`config.mk`:
```
export PLATFORM = asap7
export DESIGN_NAME = spi_master_avalon_tx
export DESIGN_NICKNAME = d
export VERILOG_FILES = /design/src/rtl/spi_master_avalon_tx.sv
export SDC_FILE = /design/constraint.sdc
export NUM_CORES = 1
export LEC_CHECK = 0
export ABC_AREA = 1
export BUFFER_PORTS_ARGS = -buffer_cell BUFx2_ASAP7_75t_R
export CELL_PAD_IN_SITES_DETAIL_PLACEMENT = 1
export CELL_PAD_IN_SITES_GLOBAL_PLACEMENT = 2
export CORE_ASPECT_RATIO = 0.75
export CORE_UTILIZATION = 25
export CORNER = TC
export CTS_BUF_LIST = BUFx8_ASAP7_75t_R
export DETAILED_ROUTE_END_ITERATION = 10
export PLACE_DENSITY = 0.66
export SLEW_MARGIN = 5
export SYNTH_ARGS = -nofsm -noshare
export SYNTH_HDL_FRONTEND = slang
export SYNTH_SLANG_ARGS = --single-unit
```
`constraint.sdc`:
```
# times in ps, capacitances in fF
create_clock -name clock -period 420 [get_ports clock]
set_input_delay 42 -clock clock [delete_from_list [all_inputs] [get_ports clock]]
set_output_delay 42 -clock clock [all_outputs]
set_load 1 [all_outputs]
```
`src/rtl/spi_master_avalon_tx.sv`:
```
// -----------------------------------------------------------------------------
// spi_master_avalon_tx
//
// SPI initiator fed from an Avalon-MM register port. Software pushes bytes into
// a small TX FIFO, each tagged with an end-of-frame flag. The engine drives
// chip select, clock and data in the SpiBuffer convention: CS active low,
// CLK idle high, MSB first, DI changed on falling edges and sampled by the
// slave on rising edges.
//
// Parameters:
//   CLK_DIV    system clocks per SPI CLK half-period (>= 1)
//   FIFO_DEPTH TX FIFO entries (power of two, 2..16)
//   CS_GAP     SPI CLK periods CS is held high after an end-of-frame byte
//
// Ports:
//   clock                system clock
//   reset                asynchronous, active-low reset
//   io_Avalon_address    register select (0 data, 1 status, 2 frame count)
//   io_Avalon_write      write strobe
//   io_Avalon_writedata  write data ({last, byte} for address 0)
//   io_Avalon_read       read strobe
//   io_Avalon_readdata   registered read data, valid the cycle after read
//   io_SpiCS             chip select, active low
//   io_SpiCLK            SPI clock, idle high
//   io_SpiDI             serial data towards the slave
// -----------------------------------------------------------------------------
module spi_master_avalon_tx #(
    parameter int CLK_DIV    = 2,
    parameter int FIFO_DEPTH = 4,
    parameter int CS_GAP     = 2
) (
    input  logic        clock,
    input  logic        reset,
    input  logic [1:0]  io_Avalon_address,
    input  logic        io_Avalon_write,
    input  logic [31:0] io_Avalon_writedata,
    input  logic        io_Avalon_read,
    output logic [31:0] io_Avalon_readdata,
    output logic        io_SpiCS,
    output logic        io_SpiCLK,
    output logic        io_SpiDI
);

    localparam int PTR_W = $clog2(FIFO_DEPTH);
    localparam int CNT_W = PTR_W + 1;
    localparam logic [15:0] DIV_LAST = 16'(CLK_DIV - 1);
    localparam logic [15:0] GAP_LAST = 16'(CS_GAP * 2 * CLK_DIV - 1);

    // NEXT from the behavioural description takes no cycle, so it is folded
    // into the end of the last SHIFT high phase rather than being a state.
    typedef enum logic [2:0] {
        ST_IDLE,
        ST_SETUP,
        ST_SHIFT,
        ST_WAIT,
        ST_GAP
    } state_t;

    state_t state_q, state_d;

    logic [8:0]       fifo_mem [FIFO_DEPTH];
    logic [PTR_W-1:0] rd_ptr, wr_ptr;
    logic [CNT_W-1:0] fifo_count;
    logic             fifo_empty, fifo_full;
    logic [8:0]       fifo_head;
    logic             push_req, push_ok, pop, clear_ovf, overflow;

    logic [15:0] div_q, div_d;
    logic        half_q, half_d;
    logic [2:0]  bit_q, bit_d;
    logic [7:0]  shreg_q, shreg_d;
    logic        last_q, last_d;
    logic [15:0] frame_q, frame_d;
    logic        cs_d, clk_d, di_d;
    logic [31:0] status_word;

    logic unused_wdata;
    assign unused_wdata = ^io_Avalon_writedata[31:9];

    assign fifo_empty = (fifo_count == '0);
    assign fifo_full  = (fifo_count == CNT_W'(FIFO_DEPTH));
    assign fifo_head  = fifo_mem[rd_ptr];
    assign push_req   = io_Avalon_write && (io_Avalon_address == 2'd0);
    assign clear_ovf  = io_Avalon_write && (io_Avalon_address == 2'd1) && io_Avalon_writedata[0];
    // A write to a full FIFO still lands when the engine frees a slot in the
    // same cycle; the head is read combinationally before the slot is reused.
    assign push_ok    = push_req && (!fifo_full || pop);

    // FIFO storage has no reset; only the pointers and count define contents.
    always_ff @(posedge clock) begin
        if (push_ok) begin
            fifo_mem[wr_ptr] <= io_Avalon_writedata[8:0];
        end
    end

    // FIFO pointers, occupancy and the sticky overflow flag.
    always_ff @(posedge clock or negedge reset) begin
        if (!reset) begin
            rd_ptr     <= '0;
            wr_ptr     <= '0;
            fifo_count <= '0;
            overflow   <= 1'b0;
        end else begin
            if (push_ok) wr_ptr <= wr_ptr + 1'b1;
            if (pop)     rd_ptr <= rd_ptr + 1'b1;
            if (push_ok && !pop) begin
                fifo_count <= fifo_count + CNT_W'(1);
            end else if (!push_ok && pop) begin
                fifo_count <= fifo_count - CNT_W'(1);
            end
            if (push_req && !push_ok) begin
                overflow <= 1'b1;
            end else if (clear_ovf) begin
                overflow <= 1'b0;
            end
        end
    end

    // State register plus the SPI pins. The pins are registered copies of
    // what the next state implies, so they come straight from flops.
    always_ff @(posedge clock or negedge reset) begin
        if (!reset) begin
            state_q   <= ST_IDLE;
            div_q     <= '0;
            half_q    <= 1'b0;
            bit_q     <= '0;
            shreg_q   <= '0;
            last_q    <= 1'b0;
            frame_q   <= '0;
            io_SpiCS  <= 1'b1;
            io_SpiCLK <= 1'b1;
            io_SpiDI  <= 1'b0;
        end else begin
            state_q   <= state_d;
            div_q     <= div_d;
            half_q    <= half_d;
            bit_q     <= bit_d;
            shreg_q   <= shreg_d;
            last_q    <= last_d;
            frame_q   <= frame_d;
            io_SpiCS  <= cs_d;
            io_SpiCLK <= clk_d;
            io_SpiDI  <= di_d;
        end
    end

    // Next-state logic. div counts system clocks inside SETUP, each SHIFT
    // half-period and GAP; half_q selects the low (0) or high (1) phase.
    always_comb begin
        state_d = state_q;
        div_d   = div_q;
        half_d  = half_q;
        bit_d   = bit_q;
        shreg_d = shreg_q;
        last_d  = last_q;
        frame_d = frame_q;
        di_d    = io_SpiDI;
        pop     = 1'b0;

        unique case (state_q)
            ST_IDLE: begin
                if (!fifo_empty) begin
                    pop     = 1'b1;
                    shreg_d = fifo_head[7:0];
                    last_d  = fifo_head[8];
                    di_d    = fifo_head[7];
                    div_d   = '0;
                    state_d = ST_SETUP;
                end
            end
            ST_SETUP: begin
                if (div_q == DIV_LAST) begin
                    div_d   = '0;
                    half_d  = 1'b0;
                    bit_d   = 3'd7;
                    state_d = ST_SHIFT;
                end else begin
                    div_d = div_q + 16'd1;
                end
            end
            ST_SHIFT: begin
                if (div_q != DIV_LAST) begin
                    div_d = div_q + 16'd1;
                end else begin
                    div_d = '0;
                    if (!half_q) begin
                        half_d = 1'b1;
                    end else if (bit_q != 3'd0) begin
                        // Falling edge: present the next bit.
                        half_d  = 1'b0;
                        bit_d   = bit_q - 3'd1;
                        shreg_d = {shreg_q[6:0], 1'b0};
                        di_d    = shreg_q[6];
                    end else if (last_q) begin
                        frame_d = frame_q + 16'd1;
                        state_d = ST_GAP;
                    end else if (!fifo_empty) begin
                        // Chain the next byte without stretching CLK high.
                        pop     = 1'b1;
                        shreg_d = fifo_head[7:0];
                        last_d  = fifo_head[8];
                        di_d    = fifo_head[7];
                        half_d  = 1'b0;
                        bit_d   = 3'd7;
                    end else begin
                        state_d = ST_WAIT;
                    end
                end
            end
            ST_WAIT: begin
                if (!fifo_empty) begin
                    pop     = 1'b1;
                    shreg_d = fifo_head[7:0];
                    last_d  = fifo_head[8];
                    di_d    = fifo_head[7];
                    div_d   = '0;
                    half_d  = 1'b0;
                    bit_d   = 3'd7;
                    state_d = ST_SHIFT;
                end
            end
            ST_GAP: begin
                if (div_q == GAP_LAST) begin
                    div_d   = '0;
                    state_d = ST_IDLE;
                end else begin
                    div_d = div_q + 16'd1;
                end
            end
            default: begin
                state_d = ST_IDLE;
            end
        endcase

        cs_d  = !((state_d == ST_SETUP) || (state_d == ST_SHIFT) || (state_d == ST_WAIT));
        clk_d = !((state_d == ST_SHIFT) && !half_d);
    end

    // Status word assembled from live FIFO and engine state.
    always_comb begin
        status_word       = '0;
        status_word[0]    = fifo_empty;
        status_word[1]    = fifo_full;
        status_word[2]    = (state_q != ST_IDLE);
        status_word[3]    = overflow;
        status_word[12:8] = 5'(fifo_count);
    end

    // Registered read port; holds its value between reads.
    always_ff @(posedge clock or negedge reset) begin
        if (!reset) begin
            io_Avalon_readdata <= '0;
        end else if (io_Avalon_read) begin
            unique case (io_Avalon_address)
                2'd1:    io_Avalon_readdata <= status_word;
                2'd2:    io_Avalon_readdata <= {16'd0, frame_q};
                default: io_Avalon_readdata <= '0;
            endcase
        end
    end

endmodule

```
`asap7_excerpts/config.mk`:
```
# Some lines of asap7/config.mk
# The design's config.mk overrides what is set with ?=.
export DONT_USE_CELLS          = *x1p*_ASAP7* *xp*_ASAP7*
export DONT_USE_CELLS          += SDF* ICG*
export IO_PLACER_H             ?= M4
export IO_PLACER_V             ?= M5
export PLACE_DENSITY ?= 0.60
export MIN_ROUTING_LAYER       ?= M2
export MIN_CLK_ROUTING_LAYER   ?= M4
export MAX_ROUTING_LAYER       ?= M7
```
`asap7_excerpts/tech.lef`:
```
# Some lines of asap7/lef/asap7_tech_1x_201209.lef
LAYER M1
  TYPE ROUTING ;
  DIRECTION VERTICAL ;
  PITCH 0.036 ;
  WIDTH 0.018 ;
END M1
LAYER M2
  TYPE ROUTING ;
  DIRECTION HORIZONTAL ;
  WIDTH 0.018 ;
  PITCH 0.045 0.036 ;
END M2
LAYER M3
  TYPE ROUTING ;
  DIRECTION VERTICAL ;
  PITCH 0.036 ;
  WIDTH 0.018 ;
END M3
LAYER M4
  TYPE ROUTING ;
  DIRECTION HORIZONTAL ;
  PITCH 0.048 ;
  WIDTH 0.024 ;
END M4
LAYER M5
  TYPE ROUTING ;
  DIRECTION VERTICAL ;
  PITCH 0.048 ;
  WIDTH 0.024 ;
END M5
LAYER M6
  TYPE ROUTING ;
  DIRECTION HORIZONTAL ;
  PITCH 0.064 ;
  WIDTH 0.032 ;
END M6
LAYER M7
  TYPE ROUTING ;
  DIRECTION VERTICAL ;
  PITCH 0.064 ;
  WIDTH 0.032 ;
  TYPE ROUTING ;
  DIRECTION VERTICAL ;
END M7
# Some lines of asap7/lef/asap7sc7p5t_28_R_1x_220121a.lef
SITE asap7sc7p5t
  CLASS CORE ;
  SIZE 0.054 BY 0.270 ;
END asap7sc7p5t
```
`asap7_excerpts/setRC.tcl`:
```
# Some lines of asap7/setRC.tcl
# Resistance in kohm and capacitance in fF, per um of wire. Final timing uses extracted values instead.
set_layer_rc -layer M2 -resistance 4.62311E-02 -capacitance 1.84542E-01
set_layer_rc -layer M3 -resistance 3.63251E-02 -capacitance 1.53955E-01
set_layer_rc -layer M4 -resistance 2.03083E-02 -capacitance 1.89434E-01
set_layer_rc -layer M5 -resistance 1.93005E-02 -capacitance 1.71593E-01
set_layer_rc -layer M6 -resistance 1.18619E-02 -capacitance 1.76146E-01
set_layer_rc -layer M7 -resistance 1.25311E-02 -capacitance 1.47030E-01
set_wire_rc -signal -resistance 3.23151E-02 -capacitance 1.73323E-01
set_wire_rc -clock -resistance 5.13971E-02 -capacitance 1.44549E-01
```
`asap7_excerpts/cells.lib`:
```
/* Excerpt of the cell library that the flow read, with its values unchanged. It holds, for a
   selection of cell families, the type with the most total area after synthesis of the first run.
   Some cells of the worst setup path after synthesis of the first run are included. Delay tables
   are given for some arcs of that path, cut to the rows and columns near its slews and loads. Of an
   arc's conditions, only those that set its delay on the path are kept. Further tables are
   examples, with their first few index points only. All files have the units and conditions of the
   first. Everything else is left out. */
/* asap7/lib/NLDM/asap7sc7p5t_AO_RVT_TT_nldm_211120.lib.gz */
library (asap7sc7p5t_AO_RVT_TT_nldm_211120) {
  delay_model : table_lookup;
  capacitive_load_unit (1,ff);
  leakage_power_unit : "1pW";
  time_unit : "1ps";
  voltage_unit : "1V";
  nom_temperature : 25;
  nom_voltage : 0.7;
  operating_conditions (PVT_0P7V_25C) {
    process : 1;
    temperature : 25;
    voltage : 0.7;
  }
  lu_table_template (delay_template_7x7_x1) {
    variable_1 : input_net_transition;
    variable_2 : total_output_net_capacitance;
  }
  cell (AO21x1_ASAP7_75t_R) {
    area : 0.08748;
    leakage_power () {
      value : 121.333;
    }
    pin (Y) {
      direction : output;
      function : "(A1 * A2) + (B)";
    }
    pin (A1) {
      direction : input;
      capacitance : 0.556025;
    }
    pin (A2) {
      direction : input;
      capacitance : 0.57002;
    }
    pin (B) {
      direction : input;
      capacitance : 0.570737;
    }
  }
  cell (AOI21x1_ASAP7_75t_R) {
    area : 0.11664;
    pin (Y) {
      direction : output;
      function : "(!A1 * !B) + (!A2 * !B)";
      timing () {
        related_pin : "A1";
        timing_sense : negative_unate;
        timing_type : combinational;
        cell_fall (delay_template_7x7_x1) {
          index_1 ("5, 10, 20");
          index_2 ("5.76, 11.52");
          values ( \
            "22.5099, 38.838", \
            "24.0835, 40.409", \
            "27.3657, 43.7184" \
          );
        }
      }
    }
    pin (A1) {
      direction : input;
      capacitance : 1.11252;
    }
    pin (A2) {
      direction : input;
      capacitance : 0.963289;
    }
    pin (B) {
      direction : input;
      capacitance : 1.13437;
    }
  }
}
/* asap7/lib/NLDM/asap7sc7p5t_INVBUF_RVT_TT_nldm_220122.lib.gz */
library (asap7sc7p5t_INVBUF_RVT_TT_nldm_211120) {
  lu_table_template (delay_template_7x7_x1) {
    variable_1 : input_net_transition;
    variable_2 : total_output_net_capacitance;
  }
  cell (BUFx4f_ASAP7_75t_R) {
    area : 0.11664;
    pin (Y) {
      direction : output;
      function : "A";
      timing () {
        related_pin : "A";
        timing_sense : positive_unate;
        timing_type : combinational;
        cell_rise (delay_template_7x7_x1) {
          index_1 ("10, 20, 40");
          index_2 ("5.76, 11.52");
          values ( \
            "21.4667, 27.5154", \
            "24.7324, 30.7449", \
            "29.9432, 36.0322" \
          );
        }
      }
    }
    pin (A) {
      direction : input;
      capacitance : 1.00419;
    }
  }
}
/* asap7/lib/NLDM/asap7sc7p5t_OA_RVT_TT_nldm_211120.lib.gz */
library (asap7sc7p5t_OA_RVT_TT_nldm_211120) {
  lu_table_template (delay_template_7x7_x1) {
    variable_1 : input_net_transition;
    variable_2 : total_output_net_capacitance;
  }
  cell (OAI21x1_ASAP7_75t_R) {
    area : 0.11664;
    leakage_power () {
      value : 140.085;
    }
    pin (Y) {
      direction : output;
      function : "(!A1 * !A2) + (!B)";
      timing () {
        related_pin : "B";
        timing_sense : negative_unate;
        timing_type : combinational;
        when : "(!A1 * A2)";
        cell_rise (delay_template_7x7_x1) {
          index_1 ("10, 20");
          index_2 ("0.72, 1.44");
          values ( \
            "7.60253, 9.22537", \
            "10.0604, 12.2765" \
          );
        }
      }
    }
    pin (A1) {
      direction : input;
      capacitance : 1.1124;
    }
    pin (A2) {
      direction : input;
      capacitance : 0.952497;
    }
    pin (B) {
      direction : input;
      capacitance : 1.25069;
    }
  }
}
/* asap7/lib/NLDM/asap7sc7p5t_SEQ_RVT_TT_nldm_220123.lib */
library (asap7sc7p5t_SEQ_RVT_TT_nldm_220123) {
  power_lut_template (passive_power_template_7x1) {
    variable_1 : input_transition_time;
  }
  cell (DFFASRHQNx1_ASAP7_75t_R) {
    area : 0.37908;
    leakage_power () {
      value : 288.555;
    }
    pin (QN) {
      direction : output;
      function : "IQN";
    }
    pin (CLK) {
      direction : input;
      capacitance : 0.462899;
      internal_power () {
        when : "(!D * !RESETN * !SETN * !QN)";
        rise_power (passive_power_template_7x1) {
          index_1 ("5, 10, 20");
          values ( \
            "0.267014, 0.264108, 0.259228" \
          );
        }
      }
    }
    pin (D) {
      direction : input;
      capacitance : 0.561679;
    }
    pin (RESETN) {
      direction : input;
      capacitance : 0.73979;
    }
    pin (SETN) {
      direction : input;
      capacitance : 1.07945;
    }
    ff (IQN,IQNN) {
      clear : "!SETN";
      clocked_on : "CLK";
      next_state : "!D";
      preset : "!RESETN";
    }
  }
}
/* asap7/lib/NLDM/asap7sc7p5t_SIMPLE_RVT_TT_nldm_211120.lib.gz */
library (asap7sc7p5t_SIMPLE_RVT_TT_nldm_211120) {
  lu_table_template (delay_template_7x7_x1) {
    variable_1 : input_net_transition;
    variable_2 : total_output_net_capacitance;
  }
  power_lut_template (power_template_7x7_x1) {
    variable_1 : input_transition_time;
    variable_2 : total_output_net_capacitance;
  }
  cell (NAND2x1_ASAP7_75t_R) {
    area : 0.08748;
    leakage_power () {
      value : 91.2355;
    }
    pin (Y) {
      direction : output;
      function : "(!A) + (!B)";
      internal_power () {
        related_pin : "B";
        rise_power (power_template_7x7_x1) {
          index_1 ("5, 10");
          index_2 ("0.72, 1.44, 2.88");
          values ( \
            "0.193895, 0.201608, 0.207855", \
            "0.186267, 0.19231, 0.1993" \
          );
        }
      }
    }
    pin (A) {
      direction : input;
      capacitance : 0.990183;
    }
    pin (B) {
      direction : input;
      capacitance : 0.990331;
    }
  }
  cell (NAND3x1_ASAP7_75t_R) {
    area : 0.16038;
    pin (Y) {
      direction : output;
      function : "(!A) + (!B) + (!C)";
      timing () {
        related_pin : "C";
        timing_sense : negative_unate;
        timing_type : combinational;
        cell_rise (delay_template_7x7_x1) {
          index_1 ("40, 80");
          index_2 ("2.88, 5.76");
          values ( \
            "36.1532, 47.869", \
            "49.5741, 63.0494" \
          );
        }
      }
    }
    pin (A) {
      direction : input;
      capacitance : 1.29358;
    }
    pin (B) {
      direction : input;
      capacitance : 1.26033;
    }
    pin (C) {
      direction : input;
      capacitance : 1.208;
    }
  }
  cell (NOR2x1_ASAP7_75t_R) {
    area : 0.08748;
    pin (Y) {
      direction : output;
      function : "(!A * !B)";
      timing () {
        related_pin : "B";
        timing_sense : negative_unate;
        timing_type : combinational;
        cell_rise (delay_template_7x7_x1) {
          index_1 ("20, 40, 80");
          index_2 ("0.72, 1.44, 2.88");
          values ( \
            "12.2779, 15.8252, 21.623", \
            "15.6756, 20.4139, 27.8606", \
            "19.9003, 26.358, 36.3008" \
          );
        }
      }
    }
    pin (A) {
      direction : input;
      capacitance : 1.00136;
    }
    pin (B) {
      direction : input;
      capacitance : 1.01718;
    }
  }
}
```
# Yosys cells after proc, flatten, opt, wreduce, memory -nomap -nowiden
# Memories as Yosys holds them, arrays and structs flattened.
# Index checks and enable logic that the tools add are counted.
[word_totals]
ff_bits = 91
wordCells = 139
memories = 1
ram_bits = 36
in_bits = 38
[mem_list]
columns = ["name", "words", "word_bits", "read_ports", "rd_clocked_by_memory_dff", "wr", "line", "rtl"]
rows = [
  ["fifo_mem", 4, 9, 1, 0, 1, "61", "logic [8:0] fifo_mem [FIFO_DEPTH];"],
]
[op_classes]
n_eq_ne = 19
n_reduce_logical = 33
mux = 62
add_sub_neg = 7
n_bitwise = 2
[ops]
columns = ["operator", "n"]
rows = [
  ["two-way mux 16 bit", 4],
  ["one-hot mux 16 bit (4 select lines)", 1],
  ["two-way mux 3 bit", 17],
  ["two-way mux 8 bit", 5],
  ["adder 16 x 1 -> 16 bit, second input constant", 2],
  ["one-hot mux 16 bit (2 select lines)", 1],
  ["two-way mux 1 bit", 27],
  ["== test 16 x 1 -> 1 bit, second input constant", 1],
  ["== test 16 x 3 -> 1 bit, second input constant", 1],
  ["!= test 16 x 1 -> 1 bit, second input constant", 1],
  ["one-hot mux 8 bit (2 select lines)", 1],
  ["one-hot mux 3 bit (5 select lines)", 1],
  ["AND reduction 5 bit", 3],
  ["== test 3 x 2 -> 1 bit, second input constant", 4],
  ["!= test 2 bit, second input constant", 5],
  ["one-hot mux 3 bit (3 select lines)", 1],
  ["nonzero test 3 bit", 3],
  ["logical AND 1 bit", 8],
  ["== test 3 x 1 -> 1 bit, second input constant", 2],
  ["== test 3 bit, second input constant", 2],
  ["zero test 1 bit", 6],
  ["zero test 3 bit", 2],
  ["one-hot mux 1 bit (2 select lines)", 3],
  ["nonzero test 2 bit", 3],
  ["other kinds (14)", 19],
]

# Longest topological paths before layout
# Gate-level depths: netlist of the first run.
[depth]
ltp_word = 13
ltp_mapped = 12
depth_no_buf = 11

# Worst setup path after synthesis of the first run
# No wires, ideal clock.
[synth_path]
kind = "flip-flop to flip-flop"
startpoint = "register fifo_count[2]"
endpoint = "memory fifo_mem[0][7]"
stages_incl_launch_ff = 11
t_required_ps = 398.8
period_less_slack_ps = 360.2
n_path_buf = 2
arrival_time_ps = 339.0
path_slack_ps = 59.8
path_cell_list = "DFFASRHQNx1 -> NAND3x1 -> NAND3x1 -> NOR2x1 -> AOI21x1 -> AOI21x1 -> AND3x1 -> BUFx3 -> BUFx4f -> NAND2x1 -> OAI21x1"
[synth_via]
elab_chain_len = 11
[synth_lines]
columns = ["element", "line", "rtl"]
rows = [
  ["from (decl)", "63", "logic [CNT_W-1:0] fifo_count;"],
  ["from (signal assigned)", "107", "fifo_count <= fifo_count + CNT_W'(1);"],
  ["from (signal assigned)", "109", "fifo_count <= fifo_count - CNT_W'(1);"],
  ["zero test 3 bit", "80", "assign fifo_empty = (fifo_count == '0);"],
  ["two-way mux 1 bit", "162, 197, 211", ""],
  ["two-way mux 1 bit", "194", "end else if (last_q) begin"],
  ["two-way mux 1 bit", "188", "end else if (bit_q != 3'd0) begin"],
  ["two-way mux 1 bit", "186", "if (!half_q) begin"],
  ["two-way mux 1 bit", "182", "if (div_q != DIV_LAST) begin"],
  ["one-hot mux 1 bit (2 select lines)", "160", "unique case (state_q)"],
  ["logical OR 1 bit (*)", "87", "assign push_ok = push_req && (!fifo_full || pop);"],
  ["logical AND 1 bit (*)", "87", ""],
  ["two-way mux 1 bit (*)", "91", "if (push_ok) begin"],
  ["two-way mux 1 bit (not written as such) (*)", "92", "fifo_mem[wr_ptr] <= io_Avalon_writedata[8:0];"],
  ["to (decl)", "61", ""],
]
# Mark *: on every way between the ends. The rest lies on a longest branch, timed or not.

# Worst setup path in the final report of the first run
[layout_path]
startpoint = "register div_q[10]"
endpoint = "memory fifo_mem[1][1]"
[layout_via]
elab_chain_len = 7
[layout_lines]
columns = ["element", "line", "rtl"]
rows = [
  ["from (decl)", "68", "logic [15:0] div_q, div_d;"],
  ["from (signal assigned)", "135", "div_q <= div_d;"],
  ["!= test 16 x 1 -> 1 bit", "182", ""],
  ["two-way mux 1 bit", "182", ""],
  ["one-hot mux 1 bit (2 select lines)", "160", ""],
  ["logical OR 1 bit", "87", ""],
  ["logical AND 1 bit", "87", ""],
  ["two-way mux 1 bit", "91", ""],
  ["two-way mux 1 bit (not written as such)", "92", ""],
]
# No other way between the ends.

# Cells and area after synthesis of the first run, for the excerpt's cell types
[synth_cell_usage]
columns = ["cell", "n", "area_um2"]
rows = [
  ["DFFASRHQNx1", 74, 28.052],
  ["NAND2x1", 84, 7.348],
  ["AO21x1", 75, 6.561],
  ["OAI21x1", 52, 6.065],
  ["NOR2x1", 45, 3.937],
  ["NAND3x1", 12, 1.925],
  ["AOI21x1", 11, 1.283],
  ["BUFx4f", 2, 0.233],
  ["other types (32)", 291, 32.980],
  ["total", 646, 88.384],
]

# Slew, load and delay along the worst setup path after synthesis of the first run
# No wires, ideal clock.
[synth_path_start]
kind = "flip-flop to flip-flop"
launch_clock_arrival_ps = 0.0
[synth_path_arcs]
columns = ["cell", "arc", "edges", "in_slew_ps", "output_load_fF", "arc_delay_ps", "out_arrival_ps"]
rows = [
  ["DFFASRHQNx1", "CLK->QN", "rise->fall", 0.0, 4.32, 72.2, 72.2],
  ["NAND3x1", "C->Y", "fall->rise", 47.3, 5.71, 50.5, 122.7],
  ["NAND3x1", "A->Y", "rise->fall", 67.1, 1.01, 16.8, 139.5],
  ["NOR2x1", "B->Y", "fall->rise", 22.4, 1.10, 14.6, 154.1],
  ["AOI21x1", "A1->Y", "rise->fall", 17.7, 7.37, 31.2, 185.3],
  ["AOI21x1", "A2->Y", "fall->rise", 50.4, 5.02, 38.7, 224.0],
  ["AND3x1", "A->Y", "rise->rise", 54.3, 0.63, 32.8, 256.8],
  ["BUFx3", "A->Y", "rise->rise", 13.1, 8.91, 29.0, 285.9],
  ["BUFx4f", "A->Y", "rise->rise", 30.1, 9.56, 31.4, 317.2],
  ["NAND2x1", "B->Y", "rise->fall", 25.2, 1.25, 13.3, 330.5],
  ["OAI21x1", "B->Y", "fall->rise", 15.3, 0.56, 8.5, 339.0],
]
[synth_path_end]
arrival_time_ps = 339.0
t_required_ps = 398.8
path_slack_ps = 59.8

==> impl_metrics.toml, run 1 <==
[outcome]
status = "finished, final reports clean"

[clock_network]
numCtsBuffers = 9
cts_tree = "done"
postCtsResizedCells = 0
ctsLongestPathBuffers = 2
clock_latency_ps = 60
cts_sinks = 110
htreeDepth = 3
cts-root-buf = "BUFx8"
postCtsSetupRepairBufs = 0
clk_pin_slew_ps = 22

[synth]
synth_most_common_cell = "NAND2x1"
async_flop_share = 0.673
ys_ff_latch = 110
synthTopCellsByCount = "NAND2x1 (84), INVx1 (78), AO21x1 (75), DFFASRHQNx1 (74), OAI21x1 (52)"
ys_seq_area_frac = 0.436
syn_area_um2 = 88.4
yosys.area.top_type = "DFFASRHQNx1"
avgSynthCellArea_um2 = 0.137
ys_warn_count = 1
synthTopCellsByArea = "DFFASRHQNx1 (32%), DFFHQNx1 (12%), NAND2x1 (8.3%)"
yosysUniqueCellTypes = 40
synth_top_area_share = 0.317
syn_inst = 646
ys.flop_type = "DFFASRHQNx1"

[placed_design]
place.detailed.hpwl_um = 1250
place_ws_ps = 51.4
gp_congestion = 0.519
placed_area_um2 = 95.9
io_buffers = 33

[timing]
finClkSkew_ps = 4.73
tns_ps = 0
maxSlewHeadroom = 0.572
hold_violations = 0
max_freq_mhz = 2740
setup_viol = 0
finalCritPeriodShare = 0.868
rsz0062_at_grt = "no"
drv_slew = 0
worst_pin_slew_ps = 137
layout_min_cycle_time_ps = 365
timing.final.ws_setup_ps = 55.4

[die]
num_rows = 60
die_area_um2 = 434
fp.dieH_um = 18.3
coreArea_um2 = 351
die_width_um = 23.7
start_util = 0.252
ios = 73

[layout]
multi_input_area_um2 = 42.3
areaGrowthSynthToFinish_pct = 11.5
drive_above_1_share = 0.172
diodes = 0
nets = 791
regArea_um2 = 38.5
final_cell_area_um2 = 98.6
utilization = 0.281
n_fill_cell = 1832

[min_path]
hp-start = "io_Avalon_writedata[3]"
hold_path.class = "in2reg"

[power_and_ir_drop]
power.internal_uw = 769
p_sw_frac = 0.412
p_switching_uw = 538
seqPwrFrac = 0.379
clockPowerShare = 0.152
power.density_mw_per_mm2 = 13300
vdd_drop_max_mv = 4.30
power_frac_comb = 0.469
p_total_mw = 1.31
p_leak_nw = 68.9

[drt]
wl_m3_um = 757
routed_wl_um = 1730
remaining_drc_errors = 0
dr.pass1.iters = 3
ant_nets = 0
wl_per_cell_um = 1.97
drt-vias-per-instance = 6.45
drt_iter0_drc = 90
wl_m4_um = 63
vias = 5660
wl_m2_um = 856

[critical_path]
critPathSlowestCell = "DFFASRHQNx1"
path_cells = "NAND2x2 > NOR2x2 > NAND3x1 > NOR2x1 > AOI21x1 > AOI21x1 > NAND2x2 > NOR2x2 > BUFx3 > OAI21x1"
cp_max_fo = 17
timing.critical_path.buf_inv = 1
cp-start-kind = "flop"
cp_slowest_stage_delay_ps = 97
timing.rr.start = "div_q[10]"
startpoint = "div_q[10]"
endpoint_kind = "flop"
critPathArrivalTime_ps = 410
worstSetupPathType = "reg2reg"
critPathRequiredTime_ps = 465
crit_family = "simple AND/OR/NAND/NOR gates"

[global_route]
grt_pass1_vias = 5374
grt_usage = 0.0500
overflow = 0
grt_max_degree = 54
grt_pass1_wl_um = 2760

[run]
maxCapViolCount = 0
-- placed cells by master, fill, tap and decap left out, types with 16 or more instances in the layout --
cell / netlist / routed
NAND2x1: 84 / 84
INVx1: 78 / 80
AO21x1: 75 / 75
DFFASRHQNx1: 74 / 74
TIEHIx1: 1 / 74
OAI21x1: 52 / 52
NOR2x1: 45 / 45
DFFHQNx1: 36 / 36
BUFx2: 30 / 34
AND3x1: 28 / 28
OA21x2: 19 / 19
XOR2x2: 16 / 16
TIELOx1: 1 / 16
-- path summary, 6_finish.rpt --
| path | to | slack (ps) | cells past startpoint |
|---|---|---|---|
| worst max register to register | fifo_mem[1][1] | 55 | 10 |
| worst min register to register | fifo_mem[3][5] | 51 | 1 |
| worst min-delay path | fifo_mem[1][3] | 10 | 3 |
| max in group asynchronous | rd_ptr[0] | 298 | 3 |
| min in group asynchronous | div_q[4] | 12 | 2 |
| worst max-delay path | fifo_mem[1][1] | 55 | 10 |
-- timing repair --
item	4_1_cts	5_1_grt
endpoints found under the setup margin	0	0
endpoints found under the hold margin	17	0
hold buffers	1	0
-- routing by layer --
metal / global-route usage / share of wire / up-vias
M1: - / - / 2220
M2: 0.129 / 0.50 / 3252
M3: 0.0882 / 0.44 / 140
M4: 0.0147 / 0.036 / 48
M5: 0.0148 / 0.029 / 0
M6: 0 / 0 / 0
M7: 0 / 0 / -
-- stage by stage --
stage	hold slack, ps	std cells
after floorplan	15.3	734
after global placement	50.8	861
after detailed placement	51.2	861
after CTS	8.59	878
after global routing	8.02	878
final	10.1	878
-- power by group through the flow --
stage               combinational (mW)  clock (mW)  sequential [mW]
CTS                              0.621       0.204            0.497
finish                           0.613       0.198            0.495
global route                     0.653       0.213            0.504
global placement                 0.615           0            0.506
detailed placement               0.619           0            0.506
floorplan                        0.535           0            0.494
-- flip-flops by register name (all words and copies together), names as in the netlist --
signal and count:
shreg_q 7, fifo_count 3, wr_ptr 2, fifo_mem 36, io_SpiCS 1, last_q 1
overflow 1, div_q 16, io_SpiDI 1, io_Avalon_readdata 16, io_SpiCLK 1, half_q 1
state_q 3, bit_q 3, rd_ptr 2, frame_q 16
-- worst min-delay path, stage by stage --
cell	delay, ps
BUFx2	20
NAND2x1	15
OAI21x1	8
-- cells by family after synthesis --
group,share of synthesized area
xor+xnor,0.0308
compound gates,0.215
flops,0.436
buf+inv,0.0843
simple gates,0.232
other cells,0.000990
-- cell type report --
type | count | area share
Clock buffer | 9 | 0.0160
Multi-Input combinational cell | 410 | 0.429
Inverter | 83 | 0.0377
Timing Repair Buffer | 49 | 0.0402
Clock inverter | 7 | 0.0105
Tie cell | 90 | 0.0399
Sequential cell | 110 | 0.391
Tap cell | 120 | 0.0355
(Power assumes the default switching activity.)
==> inputs of run 2 (changes only) <==
Settings changed: ABC_AREA 1 to default, PLACE_DENSITY 0.66 to 0.65.
==> run 2 against run 1 <==
  * Area after synthesis fell by 3.5%
  * Combinational power fell by 5.9%
  * Final cell count fell by 5.4%
  * Worst setup slack got worse by 13 ps
  * Critical endpoint is now frame_q[10]
  * Sequential power rose by 1%
  * Fmax fell by 3.4%
  * Register-to-register slack got worse by 13 ps
  * Critical path type unchanged
  * Clock-buffer cell count did not move
  * Highest routed layer unchanged
  * Wire length fell by 0.93%
  * Utilization rose by 0.46 points
  * Die area fell by 3.1%
  * Critical path depth fell by 4
==> impl_metrics.toml, run 2 <==
[outcome]
status = "finished, final reports clean"

[clock_network]
cts_tree = "done"
clock_latency_ps = 59
ctsLongestPathBuffers = 2
cts-root-buf = "BUFx8"
htreeDepth = 3
postCtsResizedCells = 0
cts_sinks = 110
cts_hold_buf = 0
clk_pin_slew_ps = 21
postCtsSetupRepairBufs = 0
numCtsBuffers = 9

[synth]
synth_xor_area_frac = 0.0451
synth_comb_area_leader = "compound AO/OA/AOI/OAI gates"
ys_warn_count = 1
synthAdderAreaFrac = 0
syn_inst = 606
avgSynthCellArea_um2 = 0.141
yosys.area.top_type = "DFFASRHQNx1"
syn_area_um2 = 85.3
async_flop_share = 0.673
synth_compound_area_frac = 0.234
ys_seq_area_frac = 0.452
synthTopCellsByArea = "DFFASRHQNx1 (33%), DFFHQNx1 (12%), AO21x1 (7.4%)"
ys.flop_type = "DFFASRHQNx1"
synthSimpleGateAreaFrac = 0.187
synthTopCellsByCount = "DFFASRHQNx1 (74), AO21x1 (72), INVx1 (71), NAND2x1 (41), BUFx2 (37)"
synth_most_common_cell = "DFFASRHQNx1"
ys_ff_latch = 110
yosysUniqueCellTypes = 39
synth_top_area_share = 0.329

[layout]
n_fill_cell = 1734
drive_above_1_share = 0.215
multi_input_area_um2 = 39.8
largest_reg_flops = 36
regArea_um2 = 38.5
final_cell_mix = "DFFASRHQNx1 (74), TIEHIx1 (74), INVx1 (73)"
top_register = "fifo_mem"
nets = 748
utilization = 0.286
diodes = 0
areaGrowthSynthToFinish_pct = 11.6

[drt]
dr.pass1.iters = 3
vias = 5640
drt_iter0_drc = 115
wl_m3_um = 738
ant_nets = 0
routed_wl_um = 1710
wl_m4_um = 92
wl_m2_um = 835
wl_per_cell_um = 2.06
drt-vias-per-instance = 6.79
remaining_drc_errors = 0

[placed_design]
gp_congestion = 0.535
io_buffers = 33
place.detailed.hpwl_um = 1230

[die]
start_util = 0.256
die_width_um = 23.3
fp.dieH_um = 18.0
die_area_um2 = 420
num_rows = 58
ios = 73
coreArea_um2 = 333

[min_path]
hold_path.class = "in2async"

[global_route]
overflow = 0
grt_pass1_vias = 5121
grt_pass1_wl_um = 2720
grt_usage = 0.0509
grt_max_degree = 40

[timing]
tns_ps = 0
setup_viol = 0
drv_slew = 0
layout_min_cycle_time_ps = 378
finClkSkew_ps = 5.52
hold_slack_ps = 7.60
rsz0062_at_grt = "no"
maxSlewHeadroom = 0.428
hold_violations = 0
finalCritPeriodShare = 0.899
worst_pin_slew_ps = 183
max_freq_mhz = 2650

[power_and_ir_drop]
power.internal_uw = 766
p_switching_uw = 509
p_leak_nw = 67.4
p_sw_frac = 0.399
seqPwrFrac = 0.394
vdd_drop_max_mv = 3.21
clockPowerShare = 0.154
power.density_mw_per_mm2 = 13400
power_frac_comb = 0.452
p_total_mw = 1.28

[critical_path]
critPathRequiredTime_ps = 461
worstSetupPathType = "reg2reg"
cp-start-kind = "flop"
critPathArrivalTime_ps = 419
cp_max_fo = 10
endpoint_kind = "flop"

[run]
maxCapViolCount = 0
==> run 2: power by group through the flow <==
stage	combinational [mW]	sequential (mW)	clock [mW]
floorplan	0.530	0.489	0
global placement	0.578	0.513	0
detailed placement	0.582	0.513	0
CTS	0.583	0.504	0.203
global route	0.613	0.511	0.211
finish	0.577	0.502	0.196
==> run 2: cell families (layout without fill, tap and decap cells) <==
family / count (synthesis) / in the layout
other: 2 / 90
XOR/XNOR: 24 / 24
AO/OA/AOI/OAI: 181 / 181
flip-flops: 110 / 110
AND/OR/NAND/NOR: 170 / 170
buffers and inverters: 119 / 140
==> run 2: worst paths after layout <==
path,from,endpoint,slack (ps),cells past startpoint
worst max register to register,div_q[0],frame_q[10],42,6
min in group clock,io_Avalon_writedata[6],fifo_mem[0][6],10,2
max in group asynchronous,reset,fifo_count[0],293,2
worst max-delay path,div_q[0],frame_q[10],42,6
worst min register to register,fifo_mem[0][0],fifo_mem[0][0],52,1
worst min-delay path,reset,div_q[7],8,1
==> run 2: worst max-delay path: stages (launching register included) <==
cell         delay (ps)
DFFASRHQNx1          77
INVx1                37
AND3x1               52
NAND2x2              17
OR5x1                80
OR5x1                58
XOR2x2               35
==> run 2: layout make-up <==
class | count | share of cell area
Multi-Input combinational cell | 375 | 0.418
Sequential cell | 110 | 0.405
Timing Repair Buffer | 53 | 0.0443
Tie cell | 90 | 0.0414
Tap cell | 116 | 0.0355
Inverter | 71 | 0.0326
Clock buffer | 9 | 0.0165
Clock inverter | 7 | 0.00643
==> run 2: layer usage <==
metal | part of all wire | GRT usage | vias to the layer above
M1 | - | - | 2193
M2 | 0.49 | 0.136 | 3240
M3 | 0.43 | 0.0856 | 159
M4 | 0.054 | 0.0163 | 48
M5 | 0.027 | 0.0146 | 0
M6 | 0 | 0 | 0
M7 | 0 | 0 | -
==> run 2: per-stage QoR <==
| stage | cells | area (um^2) | setup slack, ps |
|---|---|---|---|
| 4_1_cts | 831 | 95.2 | 44.2 |
| 6_report | 831 | 95.2 | 42.5 |
| 5_1_grt | 831 | 95.2 | 31.8 |
| 2_1_floorplan | 694 | 89.2 | 75.1 |
| 3_3_place_gp | 815 | 93.0 | 51.3 |
| 3_5_place_dp | 815 | 93.0 | 48.0 |
==> inputs of run 3 (changes only) <==
Settings changed: HOLD_SLACK_MARGIN from default to 12.0.
==> run 3 against run 2 <==
  * Fmax is essentially flat
  * Via count grew 0.41%
  * Design area grew 0.69%
  * Clock skew is essentially flat
  * Global-route usage is essentially flat
  * Die area is the same
  * Clock-buffer cell count is the same
  * Utilization grew 0.20 points
  * Critical path depth is the same
  * Critical path type unchanged
  * Critical endpoint unchanged
  * Largest power group unchanged
  * Highest routed layer unchanged
==> impl_metrics.toml, run 3 (synthesized netlist as in run 2, its figures left out) <==
[power_and_ir_drop]
p_switching_uw = 510
power_frac_comb = 0.453
power.density_mw_per_mm2 = 13300
vdd_drop_max_mv = 3.26
seqPwrFrac = 0.393
power.internal_uw = 768
p_leak_nw = 68.0
p_sw_frac = 0.399
clockPowerShare = 0.154

[layout]
nets = 757
regArea_um2 = 38.5
largest_reg_flops = 36
diodes = 0
utilization = 0.288
areaGrowthSynthToFinish_pct = 12.3
final_cell_mix = "DFFASRHQNx1 (74), TIEHIx1 (74), INVx1 (73)"
drive_above_1_share = 0.225
n_fill_cell = 1746
multi_input_area_um2 = 39.8
top_register = "fifo_mem"

[min_path]
hold_path.class = "in2reg"
hp-start = "io_Avalon_writedata[0]"

[die]
num_rows = 58
start_util = 0.256
die_width_um = 23.3
coreArea_um2 = 333
fp.dieH_um = 18.0
ios = 73
die_area_um2 = 420

[global_route]
grt_max_degree = 40
grt_pass1_vias = 5188
grt_pass1_wl_um = 2730
overflow = 0
grt_usage = 0.0510

[placed_design]
gp_congestion = 0.535
place.detailed.hpwl_um = 1230
io_buffers = 33

[critical_path]
startpoint = "div_q[0]"
timing.rr.start = "div_q[0]"
critPathRequiredTime_ps = 461
worstSetupPathType = "reg2reg"
endpoint_kind = "flop"
cp-start-kind = "flop"
critPathArrivalTime_ps = 418
cp_max_fo = 10

[clock_network]
clk_pin_slew_ps = 21
clock_latency_ps = 59
cts_tree = "done"
ctsLongestPathBuffers = 2
cts_sinks = 110
htreeDepth = 3
cts-root-buf = "BUFx8"
postCtsSetupRepairBufs = 0
numCtsBuffers = 9

[timing]
maxSlewHeadroom = 0.426
tns_ps = 0
hold_slack_ps = 18.5
rsz0062_at_grt = "no"
layout_min_cycle_time_ps = 377
max_freq_mhz = 2650
drv_slew = 0
worst_pin_slew_ps = 184
finalCritPeriodShare = 0.898
finClkSkew_ps = 5.52
setup_viol = 0
hold_violations = 0

[run]
maxCapViolCount = 0

[drt]
remaining_drc_errors = 0
wl_m2_um = 850
vias = 5663
drt-vias-per-instance = 6.74
wl_per_cell_um = 2.03
ant_nets = 0
wl_m3_um = 738
drt_iter0_drc = 104
routed_wl_um = 1710
dr.pass1.iters = 3
wl_m4_um = 73

[outcome]
status = "finished, final reports clean"
## run 3: cell types whose count changed in the layout (fill, tap and decap cells not counted), sizes merged
cell	change
BUF	+9
## run 3: cell type report
cell class,instances,area share
Clock buffer,9,0.0164
Sequential cell,110,0.402
Tap cell,116,0.0353
Clock inverter,7,0.00639
Inverter,71,0.0324
Timing Repair Buffer,62,0.0508
Multi-Input combinational cell,375,0.415
Tie cell,90,0.0411
## run 3: metal layers
layer / share of wire / vias up / track usage
M1: - / 2211 / -
M2: 0.50 / 3259 / 0.138
M3: 0.43 / 145 / 0.0856
M4: 0.043 / 48 / 0.0141
M5: 0.028 / 0 / 0.0148
M6: 0 / 0 / 0
M7: 0 / - / 0
## run 3: timing repair
action,4_1_cts,5_1_grt
hold buffers,9,0
hold endpoints to repair,36,0
resized for setup,0,0
## run 3: path summary, 6_finish.rpt
path	endpoint	slack [ps]	cells after the start
worst min-delay path	fifo_mem[2][0]	18	2
min in group asynchronous	div_q[7]	23	2
worst max register to register	frame_q[10]	43	6
max in group asynchronous	fifo_count[0]	277	3
worst min register to register	fifo_mem[0][0]	52	1
worst max-delay path	frame_q[10]	43	6
## run 3: power groups by stage
stage	combinational (mW)	sequential, mW	clock (mW)
6_report	0.579	0.503	0.196
5_1_grt	0.614	0.511	0.212
4_1_cts	0.584	0.504	0.203
3_5_place_dp	0.582	0.513	0
3_3_place_gp	0.578	0.513	0
2_1_floorplan	0.530	0.489	0
## run 3: per-stage QoR
| step | std cells | area [um^2] | total power [mW] | setup WS [ps] |
|---|---|---|---|---|
| floorplan | 694 | 89.2 | 1.02 | 75.1 |
| global placement | 815 | 93.0 | 1.09 | 51.3 |
| detailed placement | 815 | 93.0 | 1.10 | 48.0 |
| CTS | 840 | 95.8 | 1.29 | 44.2 |
| global route | 840 | 95.8 | 1.34 | 31.8 |
| finish | 840 | 95.8 | 1.28 | 42.8 |
## run 3: critical path, stage by stage, from the launching register on
cell,delay (ps)
DFFASRHQNx1,77
INVx1,37
AND3x1,52
NAND2x2,17
OR5x1,80
OR5x1,58
XOR2x2,35
